$ cat src/rtl/ps2_host_tx.sv
// Host-to-device PS/2 command transmitter: inhibits the bus, sends one byte with odd parity
// clocked by the device, then checks the device ACK. Drives the lines through open-drain enables.
module ps2_host_tx #(
  parameter int unsigned INHIBIT_CYCLES = 10_000,
  parameter int unsigned TIMEOUT_CYCLES = 2_000_000
) (
  input  logic       clk,
  input  logic       rst,
  input  logic [7:0] tx_data,
  input  logic       tx_valid,
  output logic       tx_ready,
  output logic       busy,
  output logic       done,
  output logic       err,
  input  logic       ps2_clk_i,
  input  logic       ps2_data_i,
  output logic       ps2_clk_oe,
  output logic       ps2_data_oe
);

  localparam int unsigned CNT_MAX = (INHIBIT_CYCLES > TIMEOUT_CYCLES) ? INHIBIT_CYCLES
                                                                       : TIMEOUT_CYCLES;
  localparam int unsigned CNT_W   = $clog2(CNT_MAX + 1);
  localparam logic [CNT_W-1:0] INHIBIT_LAST = CNT_W'(INHIBIT_CYCLES - 1);
  localparam logic [CNT_W-1:0] TIMEOUT_LAST = CNT_W'(TIMEOUT_CYCLES - 1);

  typedef enum logic [2:0] {
    S_IDLE,
    S_INHIBIT,
    S_START,
    S_BITS,
    S_WAIT_ACK,
    S_WAIT_IDLE
  } state_e;

  state_e           state_q, state_d;
  logic [CNT_W-1:0] cnt_q, cnt_d;
  logic [3:0]       bit_cnt_q, bit_cnt_d;
  logic [7:0]       data_q, data_d;
  logic             par_q, par_d;
  logic             data_oe_q, data_oe_d;
  logic             done_q, done_d;
  logic             err_q, err_d;

  logic clk_meta_q, clk_meta_d;
  logic clk_sync_q, clk_sync_d;
  logic clk_prev_q, clk_prev_d;
  logic data_meta_q, data_meta_d;
  logic data_sync_q, data_sync_d;

  logic fall;

  always_comb begin
    clk_meta_d  = ps2_clk_i;
    clk_sync_d  = clk_meta_q;
    clk_prev_d  = clk_sync_q;
    data_meta_d = ps2_data_i;
    data_sync_d = data_meta_q;
  end

  assign fall = clk_prev_q & ~clk_sync_q;

  always_comb begin
    // NOTE: every variable gets a default first so no path leaves one unassigned (no latches).
    state_d   = state_q;
    cnt_d     = cnt_q;
    bit_cnt_d = bit_cnt_q;
    data_d    = data_q;
    par_d     = par_q;
    data_oe_d = data_oe_q;
    done_d    = 1'b0;
    err_d     = 1'b0;

    unique case (state_q)
      S_IDLE: begin
        data_oe_d = 1'b0;
        if (tx_valid) begin
          data_d  = tx_data;
          par_d   = ~^tx_data;
          cnt_d   = '0;
          state_d = S_INHIBIT;
        end
      end

      S_INHIBIT: begin
        if (cnt_q == INHIBIT_LAST) begin
          data_oe_d = 1'b1;
          state_d   = S_START;
        end else begin
          cnt_d = cnt_q + CNT_W'(1);
        end
      end

      S_START: begin
        data_oe_d = 1'b1;
        cnt_d     = '0;
        bit_cnt_d = '0;
        state_d   = S_BITS;
      end

      S_BITS: begin
        if (fall) begin
          cnt_d     = '0;
          bit_cnt_d = bit_cnt_q + 4'd1;
          // Fall n puts bit n-1 on the line; fall 9 parity, fall 10 releases for the stop bit.
          if (bit_cnt_q < 4'd8) begin
            data_oe_d = ~data_q[bit_cnt_q[2:0]];
          end else if (bit_cnt_q == 4'd8) begin
            data_oe_d = ~par_q;
          end else begin
            data_oe_d = 1'b0;
            state_d   = S_WAIT_ACK;
          end
        end else if (cnt_q == TIMEOUT_LAST) begin
          data_oe_d = 1'b0;
          err_d     = 1'b1;
          state_d   = S_IDLE;
        end else begin
          cnt_d = cnt_q + CNT_W'(1);
        end
      end

      S_WAIT_ACK: begin
        data_oe_d = 1'b0;
        if (fall) begin
          cnt_d = '0;
          if (!data_sync_q) begin
            state_d = S_WAIT_IDLE;
          end else begin
            err_d   = 1'b1;
            state_d = S_IDLE;
          end
        end else if (cnt_q == TIMEOUT_LAST) begin
          err_d   = 1'b1;
          state_d = S_IDLE;
        end else begin
          cnt_d = cnt_q + CNT_W'(1);
        end
      end

      S_WAIT_IDLE: begin
        data_oe_d = 1'b0;
        if (clk_sync_q && data_sync_q) begin
          done_d  = 1'b1;
          state_d = S_IDLE;
        end else if (fall) begin
          cnt_d = '0;
        end else if (cnt_q == TIMEOUT_LAST) begin
          err_d   = 1'b1;
          state_d = S_IDLE;
        end else begin
          cnt_d = cnt_q + CNT_W'(1);
        end
      end

      default: begin
        data_oe_d = 1'b0;
        state_d   = S_IDLE;
      end
    endcase
  end

  // NOTE: state registers use non-blocking assignments so every flop samples pre-edge values.
  always_ff @(posedge clk) begin
    if (!rst) begin
      state_q     <= S_IDLE;
      cnt_q       <= '0;
      bit_cnt_q   <= '0;
      data_q      <= '0;
      par_q       <= 1'b0;
      data_oe_q   <= 1'b0;
      done_q      <= 1'b0;
      err_q       <= 1'b0;
      // Idle bus level is high, so no spurious fall is seen right after reset.
      clk_meta_q  <= 1'b1;
      clk_sync_q  <= 1'b1;
      clk_prev_q  <= 1'b1;
      data_meta_q <= 1'b1;
      data_sync_q <= 1'b1;
    end else begin
      state_q     <= state_d;
      cnt_q       <= cnt_d;
      bit_cnt_q   <= bit_cnt_d;
      data_q      <= data_d;
      par_q       <= par_d;
      data_oe_q   <= data_oe_d;
      done_q      <= done_d;
      err_q       <= err_d;
      clk_meta_q  <= clk_meta_d;
      clk_sync_q  <= clk_sync_d;
      clk_prev_q  <= clk_prev_d;
      data_meta_q <= data_meta_d;
      data_sync_q <= data_sync_d;
    end
  end

  assign tx_ready    = (state_q == S_IDLE);
  assign busy        = (state_q != S_IDLE);
  assign done        = done_q;
  assign err         = err_q;
  assign ps2_clk_oe  = (state_q == S_INHIBIT) || (state_q == S_START);
  assign ps2_data_oe = data_oe_q;

endmodule
$ cat config.mk
export PLATFORM = asap7
export DESIGN_NAME = ps2_host_tx
export DESIGN_NICKNAME = d
export VERILOG_FILES = /design/src/rtl/ps2_host_tx.sv
export SDC_FILE = /design/constraint.sdc
export NUM_CORES = 1
export LEC_CHECK = 0
export ABC_AREA = 1
export BUFFER_PORTS_ARGS = -buffer_cell BUFx2_ASAP7_75t_R
export CELL_PAD_IN_SITES_DETAIL_PLACEMENT = 2
export CELL_PAD_IN_SITES_GLOBAL_PLACEMENT = 2
export CORE_MARGIN = 1
export CORE_UTILIZATION = 43
export CORNER = TC
export DETAILED_ROUTE_END_ITERATION = 7
export GPL_TIMING_DRIVEN = 0
export PLACE_DENSITY = 0.95
export SYNTH_ARGS = -nofsm -noshare
export SYNTH_HDL_FRONTEND = slang
export SYNTH_SLANG_ARGS = --single-unit
export TNS_END_PERCENT = 5
$ cat constraint.sdc
# times in ps, capacitances in fF
create_clock -name clk -period 599 [get_ports clk]
set_input_delay 29.95 -clock clk [delete_from_list [all_inputs] [get_ports clk]]
set_output_delay 29.95 -clock clk [all_outputs]
set_load 5 [all_outputs]
==> impl_metrics.yaml, run 1 <==
run_status:
  status: "finished, final reports clean"
pwr:
  p_leak_nw: 46.0
  peakVddDrop_uv: 3540
  power_w: 0.000366
  powerDensity_nw_per_um2: 6940
timing:
  hold_viol_final: 0
  post-route-period-util_pct: 54.8
  worst_pin_slew_ps: 81.0
  relSlewSlack_pct: 74.7
  finalMaxSlewViolations: 0
  fin_crit_ps: 328
  fin_tns_setup_ps: 0
  skew_ps: 7.49
  fmax_mhz: 3050
  final-setup-viol-count: 0
  rsz0062_at_grt: "no"
  layout_setup_ws_ps: 271
yosys:
  ys.flop_type: "DFFHQNx1"
  synth.avg_cell_area_um2: 0.113
  synth_area_um2: 47.3
  syn_inst: 418
  synth_cell_type_count: 29
  syn_nets: 431
  synth-seq-cells: 45
  synthArstFlopShare_pct: 0
  seq_area_frac_synth_pct: 27.7
  yosys_warnings: 1
flow_run:
  cap_violations: 0
worst_setup_path:
  crit_family: "simple AND/OR/NAND/NOR gates"
  startpoint_type: "register"
  critPathBufInv: 1
  critPathMostFrequentCell: "AOI21x1"
  cp.required_ps: 645
  crit_chain: "NOR2x1 -> AND3x1 -> NAND3x1 -> AOI21x1 -> AOI21x1 -> BUFx3 -> NAND2x1 -> AOI21x1"
  critPathKind: "reg -> reg"
  crit_arrival_ps: 374
  end_kind: "register"
  critPathMaxFanout: 10
  slowest_stage: "DFFHQNx1"
  slowest_delay_ps: 80
routing:
  wl_mm: 1.15
  ant_nets: 0
  wl_m4_um: 74
  first_iter_violations: 48
  wl_per_cell_um: 2.15
  drc: 0
  wl_m3_um: 583
  routed-via-count: 3508
  vias_per_cell: 6.58
  wl_m2_um: 468
  dr.pass1.iters: 2
layout:
  fill_cells: 772
  syn2layout_area_growth_pct: 11.5
  num_antenna_cells: 0
  drive_gt1_share_pct: 26.5
  layout.nets: 469
  utilization_pct: 49.3
  fin_area_um2: 52.8
clock_tree:
  clockBufferDepth: 2
  cts_tree: "built"
  post_cts_resized: 0
  htreeDepth: 2
  numCtsBuffers: 5
  clk_pin_slew_ps: 44
  clockRootBuffer: "BUFx2"
  cts_setup_buffers: 0
  clock_latency_ps: 63
  ctsHoldBuffers: 13
  cts.sinks: 45
placed_design:
  io_buffers: 18
  gp_congestion: 0.532
  placed_cell_area_um2: 50.8
  dp_hpwl_um: 857
  place_ws_ps: 285
global_route:
  grt_max_degree: 16
  grt_use_total_pct: 9.57
  grt_pass1_wl_mm: 1.85
  first_global_vias: 3617
  grt_overflow: 0
floorplanning:
  boundaryPins: 19
  die_w_um: 12.5
  dieArea_um2: 156
  coreArea_um2: 107
  placement_rows: 38
  die_y_um: 12.5
  start_util_pct: 44.2
min_path:
  holdCritPathClass: "in -> reg"
[layout by cell type (no fill, tap or decap), types with 3 or more instances in the layout]
master / netlist / layout
NAND2x1: 87 / 87
NOR2x1: 50 / 50
BUFx2: 13 / 49
INVx1: 46 / 46
DFFHQNx1: 45 / 45
AOI21x1: 36 / 36
AO21x1: 22 / 22
OA21x2: 19 / 19
OAI21x1: 17 / 17
AND2x2: 14 / 14
AND3x1: 12 / 12
XOR2x2: 11 / 11
INVx2: 7 / 7
OR3x1: 7 / 7
NAND3x1: 6 / 6
OA211x2: 5 / 5
NOR3x1: 3 / 3
OR2x2: 3 / 3
[state kept, by name, summed over array words and instances, names as in the netlist]
| signal | flops |
|---|---|
| cnt_q | 21 |
| data_q | 8 |
| bit_cnt_q | 4 |
| state_q | 3 |
| clk_meta_q | 1 |
| clk_prev_d | 1 |
| clk_prev_q | 1 |
| data_meta_q | 1 |
| data_sync_q | 1 |
| done | 1 |
| err | 1 |
| par_q | 1 |
| ps2_data_oe | 1 |
[stage by stage]
stage / hold WS, ps / instances
global route: 0.0949 / 533
floorplan: 37.2 / 418
global placement: 46.7 / 512
detailed placement: 48.0 / 512
CTS: 2.07 / 533
finish: 3.71 / 533
[cell families (layout without fill, tap and decap cells)]
kind of cell / count (synthesis) / count (layout) / share of synthesized area, %
AOI/OAI and AO/OA: 101 / 101 / 23.0
xor gates and xnor gates: 12 / 12 / 4.07
buffers and inverters: 70 / 109 / 8.10
DFF: 45 / 45 / 27.7
and+or+nand+nor: 190 / 190 / 37.1
[power breakdown]
group | total, W | internal (W) | switching, W | leakage, nW
registers | 0.000118 | 0.000107 | 0.0000113 | 9.94
clock network | 0.0000607 | 0.0000268 | 0.0000339 | 1.26
logic | 0.000187 | 0.0000646 | 0.000122 | 34.8
[synth_stat cells (all sizes together) (11+ instances only)]
master	count	area share, %
AOI21	36	8.9
DFFHQN	45	28
AND2	14	2.6
BUF	17	3.0
NOR2	52	9.9
XOR2	11	3.7
OA21	19	4.1
NAND2	88	16
OAI21	17	4.2
INV	53	5.1
AND3	14	2.7
AO21	22	4.1
[layout make-up]
class	count	area, µm²	share of cell area (%)
Inverter	53	2.42	4.59
Clock buffer	6	0.802	1.52
Tap cell	76	2.22	4.20
Buffer	17	1.41	2.68
Timing Repair Buffer	31	2.26	4.28
Sequential cell	45	13.1	24.9
Clock inverter	2	0.175	0.332
Multi-Input combinational cell	303	30.4	57.5
[metal layers]
metal,GRT usage (%),part of all wire [%],vias up
M3,20.5,51,128
M7,0,0,-
M4,2.43,6.5,19
M1,-,-,1405
M5,1.76,1.7,0
M6,0,0,0
M2,21.4,41,1956
[worst min-delay path, delay by kind of cell]
family	cells	cell delay (ps)
buf+inv	2	34
compound gates	2	21
[final timing paths]
check	start	end	slack (ps)	cells after the start
worst max-delay path	cnt_q[4]$_SDFFE_PN0P_	cnt_q[6]$_SDFFE_PN0P_	271	8
worst min-delay path	tx_data[1]	data_q[1]$_SDFFE_PN0P_	4	4
worst max register to register	cnt_q[4]$_SDFFE_PN0P_	cnt_q[6]$_SDFFE_PN0P_	271	8
worst min register to register	data_meta_q$_SDFF_PN1_	data_sync_q$_SDFF_PN1_	46	1
Power figures use the tool's default switching activity.
==> run 2, diff against run 1 <==
- ABC_AREA: 1 -> 0
- CORE_UTILIZATION: 43 -> 36
- PLACE_DENSITY: 0.95 -> 0.86
- clock period: 599 -> 290 ps (I/O delays scaled with it)
==> impl_metrics.yaml, run 2 <==
run_status:
  status: "finished with violations"
  failed_checks: "setup timing"
timing:
  layout_setup_ws_ps: -20.2
  finalMaxSlewViolations: 0
  rsz0062_at_grt: "yes"
  fin_crit_ps: 310
  post-route-period-util_pct: 107
  relSlewSlack_pct: 68.9
  fmax_mhz: 3220
  hold_viol_final: 0
  skew_ps: 6.00
  fin_tns_setup_ps: -180
  final-setup-viol-count: 16
  worst_pin_slew_ps: 99.6
routing:
  ant_nets: 0
  vias_per_cell: 6.84
  first_iter_violations: 88
  wl_um: 958
  routed-via-count: 3051
  drc: 0
  wl_per_cell_um: 2.15
  dr.pass1.iters: 3
global_route:
  grt_pass1_wl_mm: 1.55
  grt_overflow: 0
  grt_max_degree: 16
  grt_use_total_pct: 7.87
  first_global_vias: 3150
layout:
  final_common_cell: "BUFx2"
  final_cell_count_no_fill: 446
  drive_gt1_share_pct: 40.8
  num_antenna_cells: 0
  largest_register_ffs: 21
  fin_area_um2: 45.5
  largestRegisters: "cnt_q (21), data_q (8), bit_cnt_q (4)"
  layout_common_cells: "BUFx2, DFFHQNx1, NAND2x1"
  layout.nets: 382
  largest_register: "cnt_q"
  syn2layout_area_growth_pct: 17.7
  fill_cells: 690
worst_setup_path:
  critPathKind: "reg -> reg"
  slowest_stage: "OR5x1"
  slowest_delay_ps: 66
  critPathMaxFanout: 6
  crit_arrival_ps: 358
  startpoint_type: "register"
  crit_chain: "OR5x1 -> OR3x2 -> OR3x1 -> OR4x1 -> NAND2x1 -> AND2x2"
  cp.required_ps: 338
  end_kind: "register"
yosys:
  synth_cell_type_count: 32
  synth_xor_area_share_pct: 3.74
  yosys.area_share.adder_pct: 0
  synth_top_cell_area_share_pct: 34.0
  yosys_warnings: 1
  synthMostInstantiatedCell: "DFFHQNx1"
  syn_nets: 327
  synth_commonest_cells: "DFFHQNx1, INVx1, NAND2x1, AND3x1"
  synth_top_cell_by_area: "DFFHQNx1"
  synth_area_um2: 38.6
  syn_inst: 314
  synthSimpleGateAreaFrac_pct: 33.7
  synth.avg_cell_area_um2: 0.123
  synth_comb_area_leader: "simple AND/OR/NAND/NOR gates"
  ys_top_cells_by_area: "DFFHQNx1, NAND2x1, OA211x2, AND3x1, AO21x1"
  ys.flop_type: "DFFHQNx1"
  synthArstFlopShare_pct: 0
  synth_compound_area_share_pct: 21.5
  seq_area_frac_synth_pct: 34.0
  synth-seq-cells: 45
clock_tree:
  clock_latency_ps: 59
  cts.sinks: 45
  clk_pin_slew_ps: 48
  cts_tree: "built"
  clockBufferDepth: 2
  clockRootBuffer: "BUFx2"
  numCtsBuffers: 5
  htreeDepth: 2
floorplanning:
  die_w_um: 12.4
  die_y_um: 12.4
  start_util_pct: 36.5
  coreArea_um2: 106
  boundaryPins: 19
  placement_rows: 38
  dieArea_um2: 153
placed_design:
  gp_congestion: 0.540
  placed_cell_area_um2: 42.1
  io_buffers: 17
  place_ws_ps: -41.5
  dp_hpwl_um: 649
  dp_cells: 407
flow_run:
  cap_violations: 0
pwr:
  powerDensity_nw_per_um2: 14900
  p_leak_nw: 42.0
  peakVddDrop_uv: 4090
  power_w: 0.000676
min_path:
  holdCritPathClass: "in -> reg"
==> run 2: timing repair <==
item / in CTS / in global routing
setup endpoints to repair: 25 / 21
pin swaps: 11 / 4
setup buffers: 10 / 1
hold buffers: 20 / 0
endpoints found under the hold margin: 10 / 0
gates resized for setup: 10 / 2
==> run 2: per-layer routing <==
layer | vias up | global-route usage [%] | routed length (µm)
M1 | 1227 | - | -
M2 | 1709 | 16.4 | 369
M3 | 103 | 18.3 | 534
M4 | 12 | 1.53 | 41
M5 | 0 | 1.51 | 13
M6 | 0 | 0 | 0
M7 | - | 0 | 0
==> run 2: where the power goes <==
group	internal, W	leakage (nW)	switching [W]	total [W]
Combinational	0.000151	31.2	0.000190	0.000341
Clock	0.0000233	0.648	0.0000690	0.0000923
Sequential	0.000225	10.2	0.0000172	0.000243
Total	0.000400	42.0	0.000276	0.000676
==> run 2: kinds of logic (layout without fill, tap and decap cells) <==
family                    Yosys count  after routing
DFF                                45             45
and+or+nand+nor                   137            137
AOI/OAI and AO/OA                  74             74
xor gates and xnor gates            9              9
buffers and inverters              49            105
==> run 2: final timing paths <==
check | start | endpoint | slack [ps] | cells after the start
setup / recovery | cnt_q[4]$_SDFFE_PN0P_ | cnt_q[11]$_SDFFE_PN0P_ | -20 | 6
hold / removal | rst | cnt_q[7]$_SDFFE_PN0P_ | 5 | 4
setup reg to reg | cnt_q[4]$_SDFFE_PN0P_ | cnt_q[11]$_SDFFE_PN0P_ | -20 | 6
hold reg to reg | data_meta_q$_SDFF_PN1_ | data_sync_q$_SDFF_PN1_ | 42 | 1
==> run 2: through the flow <==
| stage | hold slack (ps) | utilization, % |
|---|---|---|
| after global routing | 0.142 | 43.0 |
| after floorplan | 24.6 | - |
| after CTS | 0.261 | 42.8 |
| final | 5.16 | 43.0 |
| after detailed placement | 41.2 | 39.8 |
| after global placement | 41.0 | 39.8 |
==> run 2: final cells by class <==
class | instances | area (µm²) | area share (%)
Inverter | 31 | 1.40 | 3.08
Buffer | 18 | 1.44 | 3.18
Tap cell | 76 | 2.22 | 4.87
Multi-Input combinational cell | 220 | 22.9 | 50.4
Sequential cell | 45 | 13.2 | 29.0
Clock buffer | 5 | 0.365 | 0.802
Clock inverter | 3 | 0.262 | 0.577
Timing Repair Buffer | 48 | 3.66 | 8.05
==> run 2: worst max-delay path, delay by kind of cell, from the launching register on <==
family           cells  cell delay, ps
and+or+nand+nor      6             235
DFF                  1              63
==> run 3, diff against run 2 <==
- CORE_UTILIZATION: 36 -> 43
- PLACE_DENSITY: 0.86 -> 0.95
- clock period: 290 -> 360 ps (I/O delays scaled with it)
==> impl_metrics.yaml, run 3 (synthesis results as in run 2) <==
placed_design:
  dp_hpwl_um: 645
  placed_cell_area_um2: 41.9
  io_buffers: 17
  gp_congestion: 0.577
timing:
  rsz0062_at_grt: "no"
  worst_pin_slew_ps: 99.8
  post-route-period-util_pct: 94.7
  skew_ps: 5.76
  finalMaxSlewViolations: 0
  final-setup-viol-count: 0
  fin_tns_setup_ps: 0
  timing.hold.ws_ps: 4.60
  relSlewSlack_pct: 68.8
  fmax_mhz: 2930
  hold_viol_final: 0
  fin_crit_ps: 341
worst_setup_path:
  startpoint: "cnt_q[0]$_SDFFE_PN0P_"
  crit_arrival_ps: 392
  path_depth: 7
  r2r_start: "cnt_q[0]$_SDFFE_PN0P_"
  startpoint_type: "register"
  crit_family: "simple AND/OR/NAND/NOR gates"
  slowest_delay_ps: 82
  critPathMaxFanout: 9
  reg2reg_slack_ps: 19
  timing.rr.end: "cnt_q[1]$_SDFFE_PN0P_"
  critPathBufInv: 1
  critPathKind: "reg -> reg"
  end_kind: "register"
  reg2reg_depth: 7
  cp.required_ps: 410
  crit_chain: "OR5x1 -> NOR3x1 -> AND5x1 -> OA21x2 -> BUFx6f -> AND3x1 -> OR4x2"
  slowest_stage: "DFFHQNx1"
pwr:
  power_w: 0.000538
  peakVddDrop_uv: 3140
  power_frac_comb_pct: 48.4
  seqPwrFrac_pct: 36.7
  powerDensity_nw_per_um2: 12400
  sw_frac_of_total_pct: 39.9
  clkPwrFrac_pct: 14.9
  p_leak_nw: 38.6
  p_int_w: 0.000323
  p_switching_w: 0.000215
run_status:
  status: "finished, final reports clean"
routing:
  routed-via-count: 3019
  dr.pass1.iters: 4
  first_iter_violations: 78
  wl_per_cell_um: 2.15
  wl_um: 901
  vias_per_cell: 7.21
  ant_nets: 0
  drc: 0
clock_tree:
  clockRootBuffer: "BUFx2"
  clk_pin_slew_ps: 46
  clockBufferDepth: 2
  htreeDepth: 2
  cts_tree: "built"
  cts_setup_buffers: 0
  clock_latency_ps: 57
  cts.sinks: 45
  numCtsBuffers: 5
layout:
  fill_cells: 612
  layout.nets: 363
  layout_common_cells: "BUFx2, DFFHQNx1, INVx1, NAND2x1, AND3x1"
  drive_gt1_share_pct: 35.6
  fin_area_um2: 43.4
  regArea_um2: 13.1
  syn2layout_area_growth_pct: 12.5
  final_common_cell: "BUFx2"
  largestRegisters: "cnt_q (21), data_q (8), bit_cnt_q (4)"
  multiInputGateArea_um2: 22.7
  largest_register_ffs: 21
  largest_register: "cnt_q"
  num_antenna_cells: 0
  utilization_pct: 50.1
global_route:
  grt_use_total_pct: 8.32
  m3_usage_pct: 18.4
  first_global_vias: 2979
  grt_pass1_wl_mm: 1.45
  grtUsagem4_pct: 1.41
  grt_max_degree: 15
  top_usage_layer: "M2"
  grt_overflow: 0
  grt_use_m2_pct: 18.7
floorplanning:
  dieArea_um2: 132
  placement_rows: 34
  start_util_pct: 44.5
  coreArea_um2: 86.8
  die_w_um: 11.5
  boundaryPins: 19
  die_y_um: 11.5
min_path:
  hold_depth: 3
  worstHoldStart: "tx_data[0]"
  whs_endpoint: "data_q[0]$_SDFFE_PN0P_"
  holdCritPathClass: "in -> reg"
flow_run:
  cap_violations: 0
[run 3: how the worst max path moves through the flow]
stage	to	slack, ps
global route	cnt_q[9]$_SDFFE_PN0P_	14
floorplan	cnt_q[9]$_SDFFE_PN0P_	43
global placement	cnt_q[2]$_SDFFE_PN0P_	32
finish	cnt_q[1]$_SDFFE_PN0P_	19
CTS	cnt_q[1]$_SDFFE_PN0P_	27
detailed placement	cnt_q[9]$_SDFFE_PN0P_	27
[run 3: layout make-up]
class                      instances  share of cell area (%)
buffer                            18                    3.22
clock buffer                       6                    1.31
clock inverter                     2                   0.336
inverter                          31                    3.15
multi-input combinational        220                    52.3
sequential                        45                    30.2
tap                               68                    4.56
timing repair buffer              29                    4.87
[run 3: worst reg2reg max path: stages (launching register included)]
cell      delay [ps]
DFFHQNx1          82
OR5x1             68
NOR3x1            29
AND5x1            49
OA21x2            28
BUFx6f            22
AND3x1            35
OR4x2             22
[run 3: power by group through the flow]
stage	clock, W	sequential, W	combinational [W]
floorplan	0	0.000202	0.000216
global placement	0	0.000204	0.000252
detailed placement	0	0.000205	0.000256
CTS	0.0000802	0.000198	0.000259
global route	0.0000849	0.000199	0.000272
finish	0.0000800	0.000198	0.000260
[run 3: what timing repair did]
item / CTS / global route
endpoints found under the hold margin: 10 / 0
resized for setup: 0 / 0
hold buffers: 12 / 0
[run 3: layer usage]
layer | vias up | routed length (µm)
M7 | - | 0
M3 | 113 | 478
M1 | 1189 | -
M6 | 0 | 0
M2 | 1702 | 365
M5 | 0 | 12
M4 | 15 | 44
[run 3: per-stage QoR]
stage	setup slack (ps)	std cells
after floorplan	43.3	314
after global placement	31.9	399
after detailed placement	26.7	399
after CTS	26.6	419
after global routing	14.3	419
final	18.9	419
